--- src/rtl/convolution_pipeline_stream.sv ---
// rtl/convolution_pipeline_stream.sv - NxN streaming convolution with normalisation shift, rounding and clamp
// Global-stall pipeline: input regs, products, registered adder tree, round/shift/clamp output stage.
module convolution_pipeline_stream #(
  parameter int C_SIGNAL_WIDTH     = 12,
  parameter int C_KERNEL_DIMENSION = 3,
  parameter int C_KERNEL_WIDTH     = 13,
  parameter int C_SHIFT_WIDTH      = 4
) (
  input  logic                                                            clk,
  input  logic                                                            rst,
  input  logic                                                            in_valid,
  output logic                                                            in_ready,
  input  logic [C_KERNEL_DIMENSION*C_KERNEL_DIMENSION*C_SIGNAL_WIDTH-1:0] window_input,
  input  logic [C_KERNEL_DIMENSION*C_KERNEL_DIMENSION*C_KERNEL_WIDTH-1:0] filter,
  input  logic [C_SHIFT_WIDTH-1:0]                                        shift,
  input  logic                                                            round_en,
  output logic                                                            out_valid,
  input  logic                                                            out_ready,
  output logic [C_SIGNAL_WIDTH-1:0]                                       output_pixel,
  output logic                                                            sat_flag
);
  localparam int SW = C_SIGNAL_WIDTH;
  localparam int KW = C_KERNEL_WIDTH;
  localparam int HW = C_SHIFT_WIDTH;
  localparam int NT = C_KERNEL_DIMENSION * C_KERNEL_DIMENSION;
  localparam int T  = $clog2(NT);
  localparam int P  = SW + KW + 1;
  localparam int A  = P + T;
  // Rounding addend can reach 2^(2^HW-2), so the rounded sum needs room for it as well as the sum.
  localparam int R  = ((A > (1 << HW)) ? A : (1 << HW)) + 1;
  localparam logic [HW-1:0] SH_ONE = 1;

  logic advance;
  assign advance  = !out_valid || out_ready;
  assign in_ready = advance;

  logic [NT*SW-1:0] win_r;
  logic [NT*KW-1:0] filt_r;
  logic [HW-1:0]    sh_r;
  logic             rnd_r;
  logic             vld_r;

  always_ff @(posedge clk or negedge rst) begin
    if (!rst)         vld_r <= 1'b0;
    else if (advance) vld_r <= in_valid;
  end

  always_ff @(posedge clk) begin
    if (advance) begin
      win_r  <= window_input;
      filt_r <= filter;
      sh_r   <= shift;
      rnd_r  <= round_en;
    end
  end

  // Level 0 holds the products, level T the single accumulated sum.
  genvar l, i;
  for (l = 0; l <= T; l++) begin : g_lvl
    localparam int CNT = (NT + (1 << l) - 1) >> l;
    logic signed [A-1:0] node_d [CNT];
    logic signed [A-1:0] node   [CNT];
    logic [HW-1:0]       sh_d, sh;
    logic                rnd_d, rnd, vld_d, vld;

    if (l == 0) begin : g_leaf
      assign sh_d  = sh_r;
      assign rnd_d = rnd_r;
      assign vld_d = vld_r;
      for (i = 0; i < CNT; i++) begin : g_mul
        logic signed [P-1:0] px, cf, prod;
        assign px        = {{(P-SW){1'b0}}, win_r[i*SW +: SW]};
        assign cf        = {{(P-KW){filt_r[i*KW+KW-1]}}, filt_r[i*KW +: KW]};
        assign prod      = px * cf;
        assign node_d[i] = {{T{prod[P-1]}}, prod};
      end
    end else begin : g_add
      localparam int PCNT = (NT + (1 << (l-1)) - 1) >> (l-1);
      assign sh_d  = g_lvl[l-1].sh;
      assign rnd_d = g_lvl[l-1].rnd;
      assign vld_d = g_lvl[l-1].vld;
      for (i = 0; i < CNT; i++) begin : g_node
        if (2*i+1 < PCNT) begin : g_pair
          assign node_d[i] = g_lvl[l-1].node[2*i] + g_lvl[l-1].node[2*i+1];
        end else begin : g_pass
          assign node_d[i] = g_lvl[l-1].node[2*i];
        end
      end
    end

    always_ff @(posedge clk or negedge rst) begin
      if (!rst)         vld <= 1'b0;
      else if (advance) vld <= vld_d;
    end

    always_ff @(posedge clk) begin
      if (advance) begin
        sh  <= sh_d;
        rnd <= rnd_d;
        for (int k = 0; k < CNT; k++) node[k] <= node_d[k];
      end
    end
  end

  logic signed [R-1:0] rsum, shifted;
  logic [SW-1:0]       pix_d;
  logic                sat_d;

  always_comb begin
    rsum = {{(R-A){g_lvl[T].node[0][A-1]}}, g_lvl[T].node[0]};
    if (g_lvl[T].rnd && (g_lvl[T].sh != '0))
      rsum = rsum + ({{(R-1){1'b0}}, 1'b1} << (g_lvl[T].sh - SH_ONE));
    shifted = rsum >>> g_lvl[T].sh;
    pix_d   = shifted[SW-1:0];
    sat_d   = 1'b0;
    if (shifted[R-1]) begin
      pix_d = '0;
      sat_d = 1'b1;
    end else if (|shifted[R-2:SW]) begin
      pix_d = '1;
      sat_d = 1'b1;
    end
  end

  always_ff @(posedge clk or negedge rst) begin
    if (!rst) begin
      out_valid    <= 1'b0;
      output_pixel <= '0;
      sat_flag     <= 1'b0;
    end else if (advance) begin
      out_valid    <= g_lvl[T].vld;
      output_pixel <= pix_d;
      sat_flag     <= sat_d;
    end
  end
endmodule

--- config.mk ---
export PLATFORM = asap7
export DESIGN_NAME = convolution_pipeline_stream
export DESIGN_NICKNAME = d
export VERILOG_FILES = /design/src/rtl/convolution_pipeline_stream.sv
export SDC_FILE = /design/constraint.sdc
export NUM_CORES = 2
export LEC_CHECK = 0
export BUFFER_PORTS_ARGS = -buffer_cell BUFx2_ASAP7_75t_R
export CAP_MARGIN = 30
export CELL_PAD_IN_SITES_DETAIL_PLACEMENT = 1
export CELL_PAD_IN_SITES_GLOBAL_PLACEMENT = 2
export CORE_MARGIN = 1
export CORE_UTILIZATION = 38
export CORNER = BC
export DETAILED_ROUTE_END_ITERATION = 10
export HOLD_SLACK_MARGIN = 12.0
export PLACE_DENSITY = 0.82
export SETUP_SLACK_MARGIN = 40.0
export SLEW_MARGIN = 20
export SYNTH_ARGS = -nofsm -noshare
export SYNTH_HDL_FRONTEND = slang
export SYNTH_SLANG_ARGS = --single-unit
--- constraint.sdc ---
# times in ps, capacitances in fF
create_clock -name clk -period 650 [get_ports clk]
set_clock_uncertainty 20 [all_clocks]
set_input_delay 130 -clock clk [delete_from_list [all_inputs] [get_ports clk]]
set_output_delay 130 -clock clk [all_outputs]
set_load 3 [all_outputs]
--- asap7_excerpts/config.mk ---
# From asap7/config.mk (excerpt)
# A value set with ?= is a default, which the design's own settings replace.
export DONT_USE_CELLS          = *x1p*_ASAP7* *xp*_ASAP7*
export DONT_USE_CELLS          += SDF* ICG*
export MIN_ROUTING_LAYER       ?= M2
export MIN_CLK_ROUTING_LAYER   ?= M4
export MAX_ROUTING_LAYER       ?= M7
--- asap7_excerpts/tech.lef ---
# From asap7/lef/asap7_tech_1x_201209.lef (excerpt)
LAYER M1
  TYPE ROUTING ;
  DIRECTION VERTICAL ;
  PITCH 0.036 ;
  WIDTH 0.018 ;
END M1
LAYER M2
  TYPE ROUTING ;
  DIRECTION HORIZONTAL ;
  WIDTH 0.018 ;
  PITCH 0.045 0.036 ;
END M2
LAYER M3
  TYPE ROUTING ;
  DIRECTION VERTICAL ;
  PITCH 0.036 ;
  WIDTH 0.018 ;
END M3
LAYER M4
  TYPE ROUTING ;
  DIRECTION HORIZONTAL ;
  PITCH 0.048 ;
  WIDTH 0.024 ;
END M4
LAYER M5
  TYPE ROUTING ;
  DIRECTION VERTICAL ;
  PITCH 0.048 ;
  WIDTH 0.024 ;
END M5
LAYER M6
  TYPE ROUTING ;
  DIRECTION HORIZONTAL ;
  PITCH 0.064 ;
  WIDTH 0.032 ;
END M6
LAYER M7
  TYPE ROUTING ;
  DIRECTION VERTICAL ;
  PITCH 0.064 ;
  WIDTH 0.032 ;
  TYPE ROUTING ;
  DIRECTION VERTICAL ;
END M7
# From asap7/lef/asap7sc7p5t_28_R_1x_220121a.lef (excerpt)
SITE asap7sc7p5t
  CLASS CORE ;
  SIZE 0.054 BY 0.270 ;
END asap7sc7p5t
--- asap7_excerpts/setRC.tcl ---
# From asap7/setRC.tcl (excerpt)
# Resistance in kohm and capacitance in fF, per um of wire. Final timing uses extracted values instead.
set_layer_rc -layer M2 -resistance 4.62311E-02 -capacitance 1.84542E-01
set_layer_rc -layer M3 -resistance 3.63251E-02 -capacitance 1.53955E-01
set_layer_rc -layer M4 -resistance 2.03083E-02 -capacitance 1.89434E-01
set_layer_rc -layer M5 -resistance 1.93005E-02 -capacitance 1.71593E-01
set_layer_rc -layer M6 -resistance 1.18619E-02 -capacitance 1.76146E-01
set_layer_rc -layer M7 -resistance 1.25311E-02 -capacitance 1.47030E-01
set_wire_rc -signal -resistance 3.23151E-02 -capacitance 1.73323E-01
set_wire_rc -clock -resistance 5.13971E-02 -capacitance 1.44549E-01
--- asap7_excerpts/cells.lib ---
/* Excerpt of the cell library that the flow read, with its values unchanged. It holds, for a
   selection of cell families, the type with the most total area after synthesis. It also covers
   part of the worst setup path after synthesis. Delay tables are given for some arcs of that path.
   Of an arc's conditions, only those that set its delay on the path are kept. All files have the
   units and conditions of the first. Everything else is left out. */
/* asap7/lib/NLDM/asap7sc7p5t_AO_RVT_FF_nldm_211120.lib.gz */
library (asap7sc7p5t_AO_RVT_FF_nldm_211120) {
  delay_model : table_lookup;
  capacitive_load_unit (1,ff);
  leakage_power_unit : "1pW";
  time_unit : "1ps";
  voltage_unit : "1V";
  nom_temperature : 0;
  nom_voltage : 0.77;
  operating_conditions (PVT_0P77V_0C) {
    process : 1;
    temperature : 0;
    voltage : 0.77;
  }
  lu_table_template (delay_template_7x7_x1) {
    variable_1 : input_net_transition;
    variable_2 : total_output_net_capacitance;
  }
  cell (AO32x1_ASAP7_75t_R) {
    area : 0.11664;
    pin (Y) {
      direction : output;
      function : "(A1 * A2 * A3) + (B1 * B2)";
      timing () {
        related_pin : "A2";
        timing_sense : positive_unate;
        timing_type : combinational;
        when : "(A1 * A3 * B1 * !B2)";
        cell_rise (delay_template_7x7_x1) {
          index_1 ("5, 10, 20, 40, 80, 160, 320");
          index_2 ("0.72, 1.44, 2.88, 5.76, 11.52, 23.04, 46.08");
          values ( \
            "16.745, 19.3636, 23.8437, 31.8623, 47.1565, 77.3788, 137.679", \
            "17.7697, 20.3911, 24.871, 32.8911, 48.1885, 78.412, 138.716", \
            "19.7303, 22.3629, 26.8521, 34.8816, 50.1866, 80.4118, 140.716", \
            "22.6016, 25.279, 29.887, 37.9838, 53.3464, 83.5732, 143.883", \
            "26.6787, 29.4315, 34.0463, 42.2271, 57.631, 87.9867, 148.315", \
            "31.5486, 34.5116, 39.2733, 47.5317, 62.947, 93.2688, 153.73", \
            "36.8182, 40.1291, 45.2869, 53.8413, 69.3341, 99.7439, 160.082" \
          );
        }
      }
    }
    pin (A1) {
      direction : input;
      capacitance : 0.555933;
      rise_capacitance : 0.551033;
      fall_capacitance : 0.555933;
    }
    pin (A2) {
      direction : input;
      capacitance : 0.469737;
      rise_capacitance : 0.469737;
      fall_capacitance : 0.466388;
    }
    pin (A3) {
      direction : input;
      capacitance : 0.517448;
      rise_capacitance : 0.517448;
      fall_capacitance : 0.513832;
    }
    pin (B1) {
      direction : input;
      capacitance : 0.485909;
      rise_capacitance : 0.485159;
      fall_capacitance : 0.485909;
    }
    pin (B2) {
      direction : input;
      capacitance : 0.443089;
      rise_capacitance : 0.443089;
      fall_capacitance : 0.437955;
    }
  }
}
/* asap7/lib/NLDM/asap7sc7p5t_INVBUF_RVT_FF_nldm_220122.lib.gz */
library (asap7sc7p5t_INVBUF_RVT_FF_nldm_211120) {
  cell (INVx1_ASAP7_75t_R) {
    area : 0.04374;
    leakage_power () {
      value : 32.6162;
    }
    pin (Y) {
      direction : output;
      function : "!A";
    }
    pin (A) {
      direction : input;
      capacitance : 0.683716;
      rise_capacitance : 0.683678;
      fall_capacitance : 0.683716;
    }
  }
}
/* asap7/lib/NLDM/asap7sc7p5t_SIMPLE_RVT_FF_nldm_211120.lib.gz */
library (asap7sc7p5t_SIMPLE_RVT_FF_nldm_250407) {
  lu_table_template (delay_template_7x7) {
    variable_1 : input_net_transition;
    variable_2 : total_output_net_capacitance;
  }
  cell (FAx1_ASAP7_75t_R) {
    area : 0.20412;
    cell_leakage_power : 145.43;
    leakage_power () {
      value : 145.43;
    }
    pin (CON) {
      direction : output;
      function : "(!A * !B) + (!A * !CI) + (!B * !CI)";
    }
    pin (SN) {
      direction : output;
      function : "(A * B * !CI) + (A * !B * CI) + (!A * B * CI) + (!A * !B * !CI)";
    }
    pin (A) {
      direction : input;
      capacitance : 2.04328;
      rise_capacitance : 2.04328;
      fall_capacitance : 2.0414;
    }
    pin (B) {
      direction : input;
      capacitance : 2.24198;
      rise_capacitance : 2.23871;
      fall_capacitance : 2.24198;
    }
    pin (CI) {
      direction : input;
      capacitance : 1.65129;
      rise_capacitance : 1.64904;
      fall_capacitance : 1.65129;
    }
  }
  cell (NOR2x1_ASAP7_75t_R) {
    area : 0.08748;
    cell_leakage_power : 45.8729;
    leakage_power () {
      value : 45.8729;
    }
    pin (Y) {
      direction : output;
      function : "(!A * !B)";
    }
    pin (A) {
      direction : input;
      capacitance : 1.08944;
      rise_capacitance : 1.05275;
      fall_capacitance : 1.08944;
    }
    pin (B) {
      direction : input;
      capacitance : 1.10419;
      rise_capacitance : 1.10419;
      fall_capacitance : 1.10223;
    }
  }
  cell (OR2x2_ASAP7_75t_R) {
    area : 0.08748;
    pin (Y) {
      direction : output;
      function : "(A) + (B)";
      timing () {
        related_pin : "A";
        timing_sense : positive_unate;
        timing_type : combinational;
        cell_fall (delay_template_7x7) {
          index_1 ("5, 10, 20, 40, 80, 160, 320");
          index_2 ("1.44, 2.88, 5.76, 11.52, 23.04, 46.08, 92.16");
          values ( \
            "16.6202, 19.0773, 23.1727, 30.3887, 44.0183, 70.8838, 124.417", \
            "17.8061, 20.2612, 24.362, 31.584, 45.2245, 72.0898, 125.627", \
            "20.041, 22.4971, 26.5933, 33.8285, 47.4623, 74.31, 127.844", \
            "23.4809, 26.0188, 30.2268, 37.5396, 51.2088, 78.0433, 131.603", \
            "28.4383, 31.1127, 35.4661, 42.9243, 56.6673, 83.543, 137.121", \
            "35.5634, 38.444, 43.0284, 50.6756, 64.5327, 91.4871, 145.055", \
            "45.8059, 49.0244, 54.0396, 62.037, 76.1454, 103.123, 156.634" \
          );
        }
      }
    }
    pin (A) {
      direction : input;
      capacitance : 0.574119;
      rise_capacitance : 0.561511;
      fall_capacitance : 0.574119;
    }
    pin (B) {
      direction : input;
      capacitance : 0.572042;
      rise_capacitance : 0.572042;
      fall_capacitance : 0.571471;
    }
  }
  cell (XNOR2x2_ASAP7_75t_R) {
    area : 0.16038;
    cell_leakage_power : 154.365;
    leakage_power () {
      value : 154.365;
    }
    pin (Y) {
      direction : output;
      function : "(A * B) + (!A * !B)";
    }
    pin (A) {
      direction : input;
      capacitance : 1.08224;
      rise_capacitance : 1.07583;
      fall_capacitance : 1.08224;
    }
    pin (B) {
      direction : input;
      capacitance : 1.01434;
      rise_capacitance : 1.01434;
      fall_capacitance : 0.918217;
    }
  }
}
/* asap7/lib/NLDM/asap7sc7p5t_SEQ_RVT_FF_nldm_220123.lib */
library (asap7sc7p5t_SEQ_RVT_FF_nldm_220123) {
  cell (DFFHQNx1_ASAP7_75t_R) {
    area : 0.2916;
    leakage_power () {
      value : 150.698;
    }
    pin (QN) {
      direction : output;
      function : "IQN";
    }
    pin (CLK) {
      direction : input;
      capacitance : 0.52201;
      rise_capacitance : 0.517449;
      fall_capacitance : 0.52201;
    }
    pin (D) {
      direction : input;
      capacitance : 0.62135;
      rise_capacitance : 0.62135;
      fall_capacitance : 0.619256;
    }
    ff (IQN,IQNN) {
      clocked_on : "CLK";
      next_state : "!D";
    }
  }
}
# ---- Word-level counts from Yosys, hierarchy flattened
# Memory sizes are Yosys's and may differ from the RTL's.
# Index checks and enable logic that the tools add are counted.
dict set report op_classes {
  mul 9
  n_mux 7
  div_mod_pow 0
  bitwise_logic 0
  addsub 10
  n_shift 2
  magnitude_cmp 0
  reduce_logical 5
  n_eq_ne 0
}
# op n
set ops {}
lappend ops {{30-bit adder} 8}
lappend ops {{13-bit by 13-bit multiplier with 26-bit output} 9}
lappend ops {{31-bit adder} 1}
lappend ops {{31-bit 2-to-1 mux} 1}
lappend ops {{1-bit by 4-bit left shift with 31-bit output, first input constant} 1}
lappend ops {{31-bit by 4-bit >>> shifter with 31-bit output} 1}
lappend ops {{12-bit 2-to-1 mux} 2}
lappend ops {{18-bit OR reduction} 1}
lappend ops {{1-bit 2-to-1 mux} 4}
lappend ops {{4-bit nonzero test} 1}
lappend ops {{4-bit by 1-bit subtractor with 4-bit output, second input constant} 1}
lappend ops {{1-bit logical AND} 1}
lappend ops {{1-bit zero test} 1}
lappend ops {{1-bit logical OR} 1}
dict set report word_totals {
  inputBits 234
  n_memories 5
  ff_bits 275
  ramBits 600
  out_inout_bits 15
  latchBits 0
  elab_cells 61
  romBits 0
}
# memory depth word_bits rd rd_clocked_by_memory_dff write_ports line_no
set memory_table {}
lappend memory_table {{g_lvl[0].node} 9 30 9 0 9 62} ;# logic signed [A-1:0] node [CNT];
lappend memory_table {{g_lvl[1].node} 5 30 5 0 5 62}
lappend memory_table {{g_lvl[2].node} 3 30 3 0 3 62}
lappend memory_table {{g_lvl[3].node} 2 30 2 0 2 62}
lappend memory_table {{g_lvl[4].node} 1 30 1 0 1 62}

# ---- Logic depth before layout (Yosys ltp)
dict set report depth {
  word_depth 8
  ltp_mapped 30
}

# ---- Worst setup path after synthesis
# Ideal clock, no wire load.
dict set report synth_timing {
  path_kind {flip-flop to flip-flop}
  startpoint {register filt_r[15]}
  endpoint {memory g_lvl[0].node[0][54] in the netlist's numbering}
  required_time_ps 614.8
  t_arrival_ps 640.6
  stages_incl_launch_ff 26
  period_less_slack_ps 675.7
  slack_ps -25.7
  n_path_buf 2
  path_cell_list {DFFHQNx1 BUFx2 BUFx2 NOR2x1 FAx1 INVx1 FAx1 XNOR2x2 OR3x1 INVx1 FAx1 INVx1 XNOR2x2 FAx1 INVx1 OR2x2 AO221x1 NAND3x1 AO21x1 AO21x1 AO32x1 OA21x2 OA21x2 OA211x2 XNOR2x2 AO21x1}
}
# element line_no
set synth_rtl {}
lappend synth_rtl {{start, declared} 38} ;# logic [NT*KW-1:0] filt_r;
lappend synth_rtl {{start signal, assigned} 51} ;# filt_r <= filter;
lappend synth_rtl {{end, declared} 62}

# ---- The excerpt's cells in the synthesized netlist
# cell n area_um2
set synth_cells_by_type {}
lappend synth_cells_by_type {DFFHQNx1 795 231.822}
lappend synth_cells_by_type {FAx1 1011 206.365}
lappend synth_cells_by_type {NOR2x1 1725 150.903}
lappend synth_cells_by_type {XNOR2x2 748 119.964}
lappend synth_cells_by_type {INVx1 1898 83.019}
lappend synth_cells_by_type {OR2x2 361 31.580}
lappend synth_cells_by_type {AO32x1 36 4.199}
lappend synth_cells_by_type {{other types (42)} 4677 493.066}
lappend synth_cells_by_type {{all cells} 11251 1320.919}

# ---- Cell delays on the worst setup path before layout
# Ideal clock, no wire load.
dict set report synth_launch {
  path_kind {flip-flop to flip-flop}
  launch_clk_at_ps 0.0
}
# cell arc edge_in_out input_transition_ps fanout output_load_fF arc_delay_ps
set synth_path_arcs {}
lappend synth_path_arcs {DFFHQNx1 {CLK to QN} {rise to rise} 0.0 1 0.58 31.5}
lappend synth_path_arcs {BUFx2 {A to Y} {rise to rise} 11.7 9 8.25 24.6}
lappend synth_path_arcs {BUFx2 {A to Y} {rise to rise} 27.3 10 10.53 31.3}
lappend synth_path_arcs {NOR2x1 {B to Y} {rise to fall} 34.2 1 2.04 15.8}
lappend synth_path_arcs {FAx1 {A to SN} {fall to fall} 20.2 1 0.68 30.1}
lappend synth_path_arcs {INVx1 {A to Y} {fall to rise} 20.8 1 2.24 14.3}
lappend synth_path_arcs {FAx1 {B to SN} {rise to rise} 18.2 3 3.20 58.2}
lappend synth_path_arcs {XNOR2x2 {B to Y} {rise to fall} 66.7 4 3.00 35.5}
lappend synth_path_arcs {OR3x1 {C to Y} {fall to fall} 13.6 4 2.55 27.1}
lappend synth_path_arcs {INVx1 {A to Y} {fall to rise} 17.5 1 2.24 13.3}
lappend synth_path_arcs {FAx1 {B to SN} {rise to fall} 17.4 5 3.48 64.1}
lappend synth_path_arcs {INVx1 {A to Y} {fall to rise} 54.4 3 2.75 23.5}
lappend synth_path_arcs {{[2 not listed]} -- -- -- -- -- --}
lappend synth_path_arcs {INVx1 {A to Y} {rise to fall} 36.6 3 1.80 13.9}
lappend synth_path_arcs {OR2x2 {A to Y} {fall to fall} 17.1 1 0.53 17.8}
lappend synth_path_arcs {AO221x1 {B2 to Y} {fall to fall} 7.1 1 1.28 22.1}
lappend synth_path_arcs {NAND3x1 {C to Y} {fall to rise} 12.3 2 1.63 15.9}
lappend synth_path_arcs {AO21x1 {A1 to Y} {rise to rise} 20.3 2 1.54 17.3}
lappend synth_path_arcs {AO21x1 {A1 to Y} {rise to rise} 12.6 2 1.39 15.7}
lappend synth_path_arcs {AO32x1 {A2 to Y} {rise to rise} 11.6 3 2.36 23.6}
lappend synth_path_arcs {OA21x2 {A2 to Y} {rise to rise} 19.2 2 1.22 18.7}
lappend synth_path_arcs {OA21x2 {A1 to Y} {rise to rise} 8.4 4 2.99 19.5}
lappend synth_path_arcs {OA211x2 {A1 to Y} {rise to rise} 13.2 1 1.01 20.8}
lappend synth_path_arcs {XNOR2x2 {B to Y} {rise to rise} 9.0 1 0.63 20.2}
lappend synth_path_arcs {AO21x1 {A2 to Y} {rise to rise} 7.1 1 0.62 12.6}
dict set report synth_path_end {
  t_arrival_ps 640.6
  required_time_ps 614.8
  slack_ps -25.7
}

==> results.yml <==
logic_synthesis:
  seq_area_frac_synth_pct: 18.1
  synth_top_area_cell: "DFFHQNx1"
  synth_common_cells: "INVx1 (1898), NOR2x1 (1725), FAx1 (1011), DFFHQNx1 (795), XNOR2x2 (748)"
  synth_seq_cells: 815
  post-synth-top-count-cell: "INVx1"
  yosysTopAreaCellShare_pct: 17.6
  synth_cells: 11251
  yosys_warnings: 4
  netlist_top_cells_area: "DFFHQNx1 (18%), FAx1 (16%), NOR2x1 (11%)"
  synth_flop_cell: "DFFHQNx1"
  avgSynthCellArea_um2: 0.117
  async_flop_share_pct: 2.45
  ys_types: 49
  synth_area_um2: 1320
route:
  via_count: 89639
  postRouteAntennaNets: 0
  drt-initial-drc-count: 1691
  wire_per_inst_um: 2.33
  finalWirelength_mm: 29.6
  drt-pass1-iter-count: 4
  drc_errors: 0
  via_per_inst: 7.06
clock_network:
  cts-root-buf: "BUFx16f"
  clock-sinks: 815
  clock_latency_ps: 89
  cts_tree: "done"
  path_clk_slew_ps: 14
  cts_made_buffers: 52
  htreeDepth: 2
  cts_buffer_depth: 3
floorplan:
  die_w_um: 61.0
  initial_core_util_pct: 38.1
  chipHeight_um: 61.0
  rows: 218
  ios: 249
  core_area_um2: 3470
  dieArea_um2: 3720
job:
  max_cap_viol_count: 0
placement:
  dp_hpwl_mm: 23.6
  port-buffer-count: 248
  gp_congestion: 0.570
  placed_area_um2: 1350
cells_and_area:
  layout-drive-gt1-share_pct: 38.1
  layout.nets: 13250
  area_growth_pct: 10.1
  fin_util_pct: 41.9
  diodes: 0
  finish.instance_area_um2: 1450
grt:
  grt_use_total_pct: 9.43
  grt.busiest_layer: "M2"
  gr-usage-m4_pct: 1.35
  grt_pass1_vias: 89562
  use_m3_pct: 21.0
  grt_max_degree: 112
  grt_pass1_wl_mm: 46.4
  gr-total-overflow: 0
  m2_usage_pct: 22.0
timing:
  relSlewSlack_pct: 15.6
  finalCritPeriodShare_pct: 97.7
  slew_violations: 0
  finalHoldViolCount: 0
  rsz0062_at_grt: "yes"
  period_needed_ps: 635
  max_slew.worst_pin.slew_ps: 270
  setup_viol: 0
  maxClockFrequency_mhz: 1570
critical_path:
  crit_end: "g_lvl[2].node[0][56]$_DFFE_PP_"
  end_kind: "flop"
  r2r_start: "g_lvl[1].node[0][90]$_DFFE_PP_"
  crit_arrival_ps: 688
  path_class: "reg2reg"
  crit_path_start: "g_lvl[1].node[0][90]$_DFFE_PP_"
  rrSetupSlack_ps: 15
  rr_worst_depth: 30
  reg2reg_to: "g_lvl[2].node[0][56]$_DFFE_PP_"
  crit_path_top_delay_cell: "DFFHQNx1"
  worst_path_most_repeated_cell: "MAJx2"
  cp_max_fo: 2
  cp-start-kind: "flop"
  critical-path-max-stage-delay_ps: 40
  required_ps: 703
worst_hold_path:
  whs_path_depth: 1
  hold_class: "reg2reg"
run_status:
  status: "complete, no violations"
-- critical path: cells and delay by family (launching register included) --
family / cells / cell delay (ps)
adders and majority gates: 20 / 408
buffers and inverters: 4 / 44
and+or+nand+nor: 1 / 13
AOI/OAI and AO/OA: 5 / 95
DFF: 1 / 40
-- registers in the layout, summed over array words and instances (netlist names) --
signal,count
filt_r,117
g_lvl.node,540
g_lvl.rnd,5
g_lvl.rnd_d,1
g_lvl.sh,20
g_lvl.sh_d,4
g_lvl.vld,5
g_lvl.vld_d,1
out_valid,1
output_pixel,12
sat_flag,1
win_r,108
-- how the worst min path moves through the flow --
stage	from	end	slack, ps
3_3_place_gp	g_lvl[2].sh[2]$_DFFE_PP_	g_lvl[3].sh[2]$_DFFE_PP_	15
2_1_floorplan	g_lvl[0].sh[0]$_DFFE_PP_	g_lvl[1].sh[0]$_DFFE_PP_	15
3_5_place_dp	g_lvl[2].sh[0]$_DFFE_PP_	g_lvl[3].sh[0]$_DFFE_PP_	16
4_1_cts	filter[63]	filt_r[63]$_DFFE_PP_	12
6_report	g_lvl[2].node[0][67]$_DFFE_PP_	g_lvl[3].node[0][37]$_DFFE_PP_	12
5_1_grt	g_lvl[2].node[0][65]$_DFFE_PP_	g_lvl[3].node[0][35]$_DFFE_PP_	12
-- layer usage --
layer / vias to the layer above / wire (um)
M7: - / 0
M4: 308 / 1550
M6: 0 / 0
M5: 2 / 462
M3: 2642 / 15800
M2: 52537 / 11700
M1: 34150 / -
-- logic make-up (layout without fill, tap and decap cells) --
logic type,after synthesis,after routing,share of synthesized area [%]
buffers and inverters,2579,3358,10.1
adder cells (fa/ha/maj),1317,1317,18.7
XOR/XNOR,1144,1144,13.9
AO/OA/AOI/OAI,1758,1758,14.7
AND/OR/NAND/NOR,3637,3637,24.5
flip-flops,815,815,18.1
other,1,20,0.00331
-- what timing repair did --
item                                    CTS  global route
gates resized for setup                 126           128
hold endpoints to repair                 24             1
pin swaps                               312           462
endpoints found under the setup margin   82            90
hold buffers                             24             1
setup buffers                           333           329
-- placed cells by master, fill, tap and decap left out, types with 35 or more instances in the layout --
cell	instances
XNOR2x2	748
DFFHQNx1	682
AND2x2	523
FAx1	1011
OR2x2	360
OA211x2	105
OR5x1	35
BUFx2	277
BUFx6f	148
OR4x1	100
DFFHQNx2	113
MAJx2	306
NAND2x1	410
INVx1	1873
AO32x1	36
AND3x1	144
AO21x1	673
OR3x1	253
XOR2x2	392
AO221x1	53
BUFx24	52
OAI21x1	113
NOR2x2	63
AND4x1	39
NOR2x1	1662
AOI21x1	194
BUFx3	917
OA21x2	359
-- through the flow --
step | hold slack, ps | setup TNS (ps) | instances | worst slack [ps]
after floorplan | 14.6 | 0 | 11270 | 1.18
after detailed placement | 15.6 | -40.4 | 11918 | -14.7
final | 11.6 | 0 | 12705 | 14.9
after CTS | 12.0 | 0 | 12373 | 7.57
after global routing | 12.2 | -2.58 | 12705 | -2.58
after global placement | 15.3 | -8.83 | 11918 | -5.10
-- final cells by class --
cell class | count | area, um2
Tap cell | 656 | 19.1
Clock buffer | 70 | 25.8
Tie cell | 20 | 0.875
Inverter | 1901 | 83.6
Clock inverter | 28 | 6.12
Multi-Input combinational cell | 7856 | 953
Fill cell | 21967 | 2010
Timing Repair Buffer | 1359 | 125
Sequential cell | 815 | 241
Power is left out: the tool's default activity adds up to more than one toggle a clock period on the data nets, which glitch-free logic cannot reach.
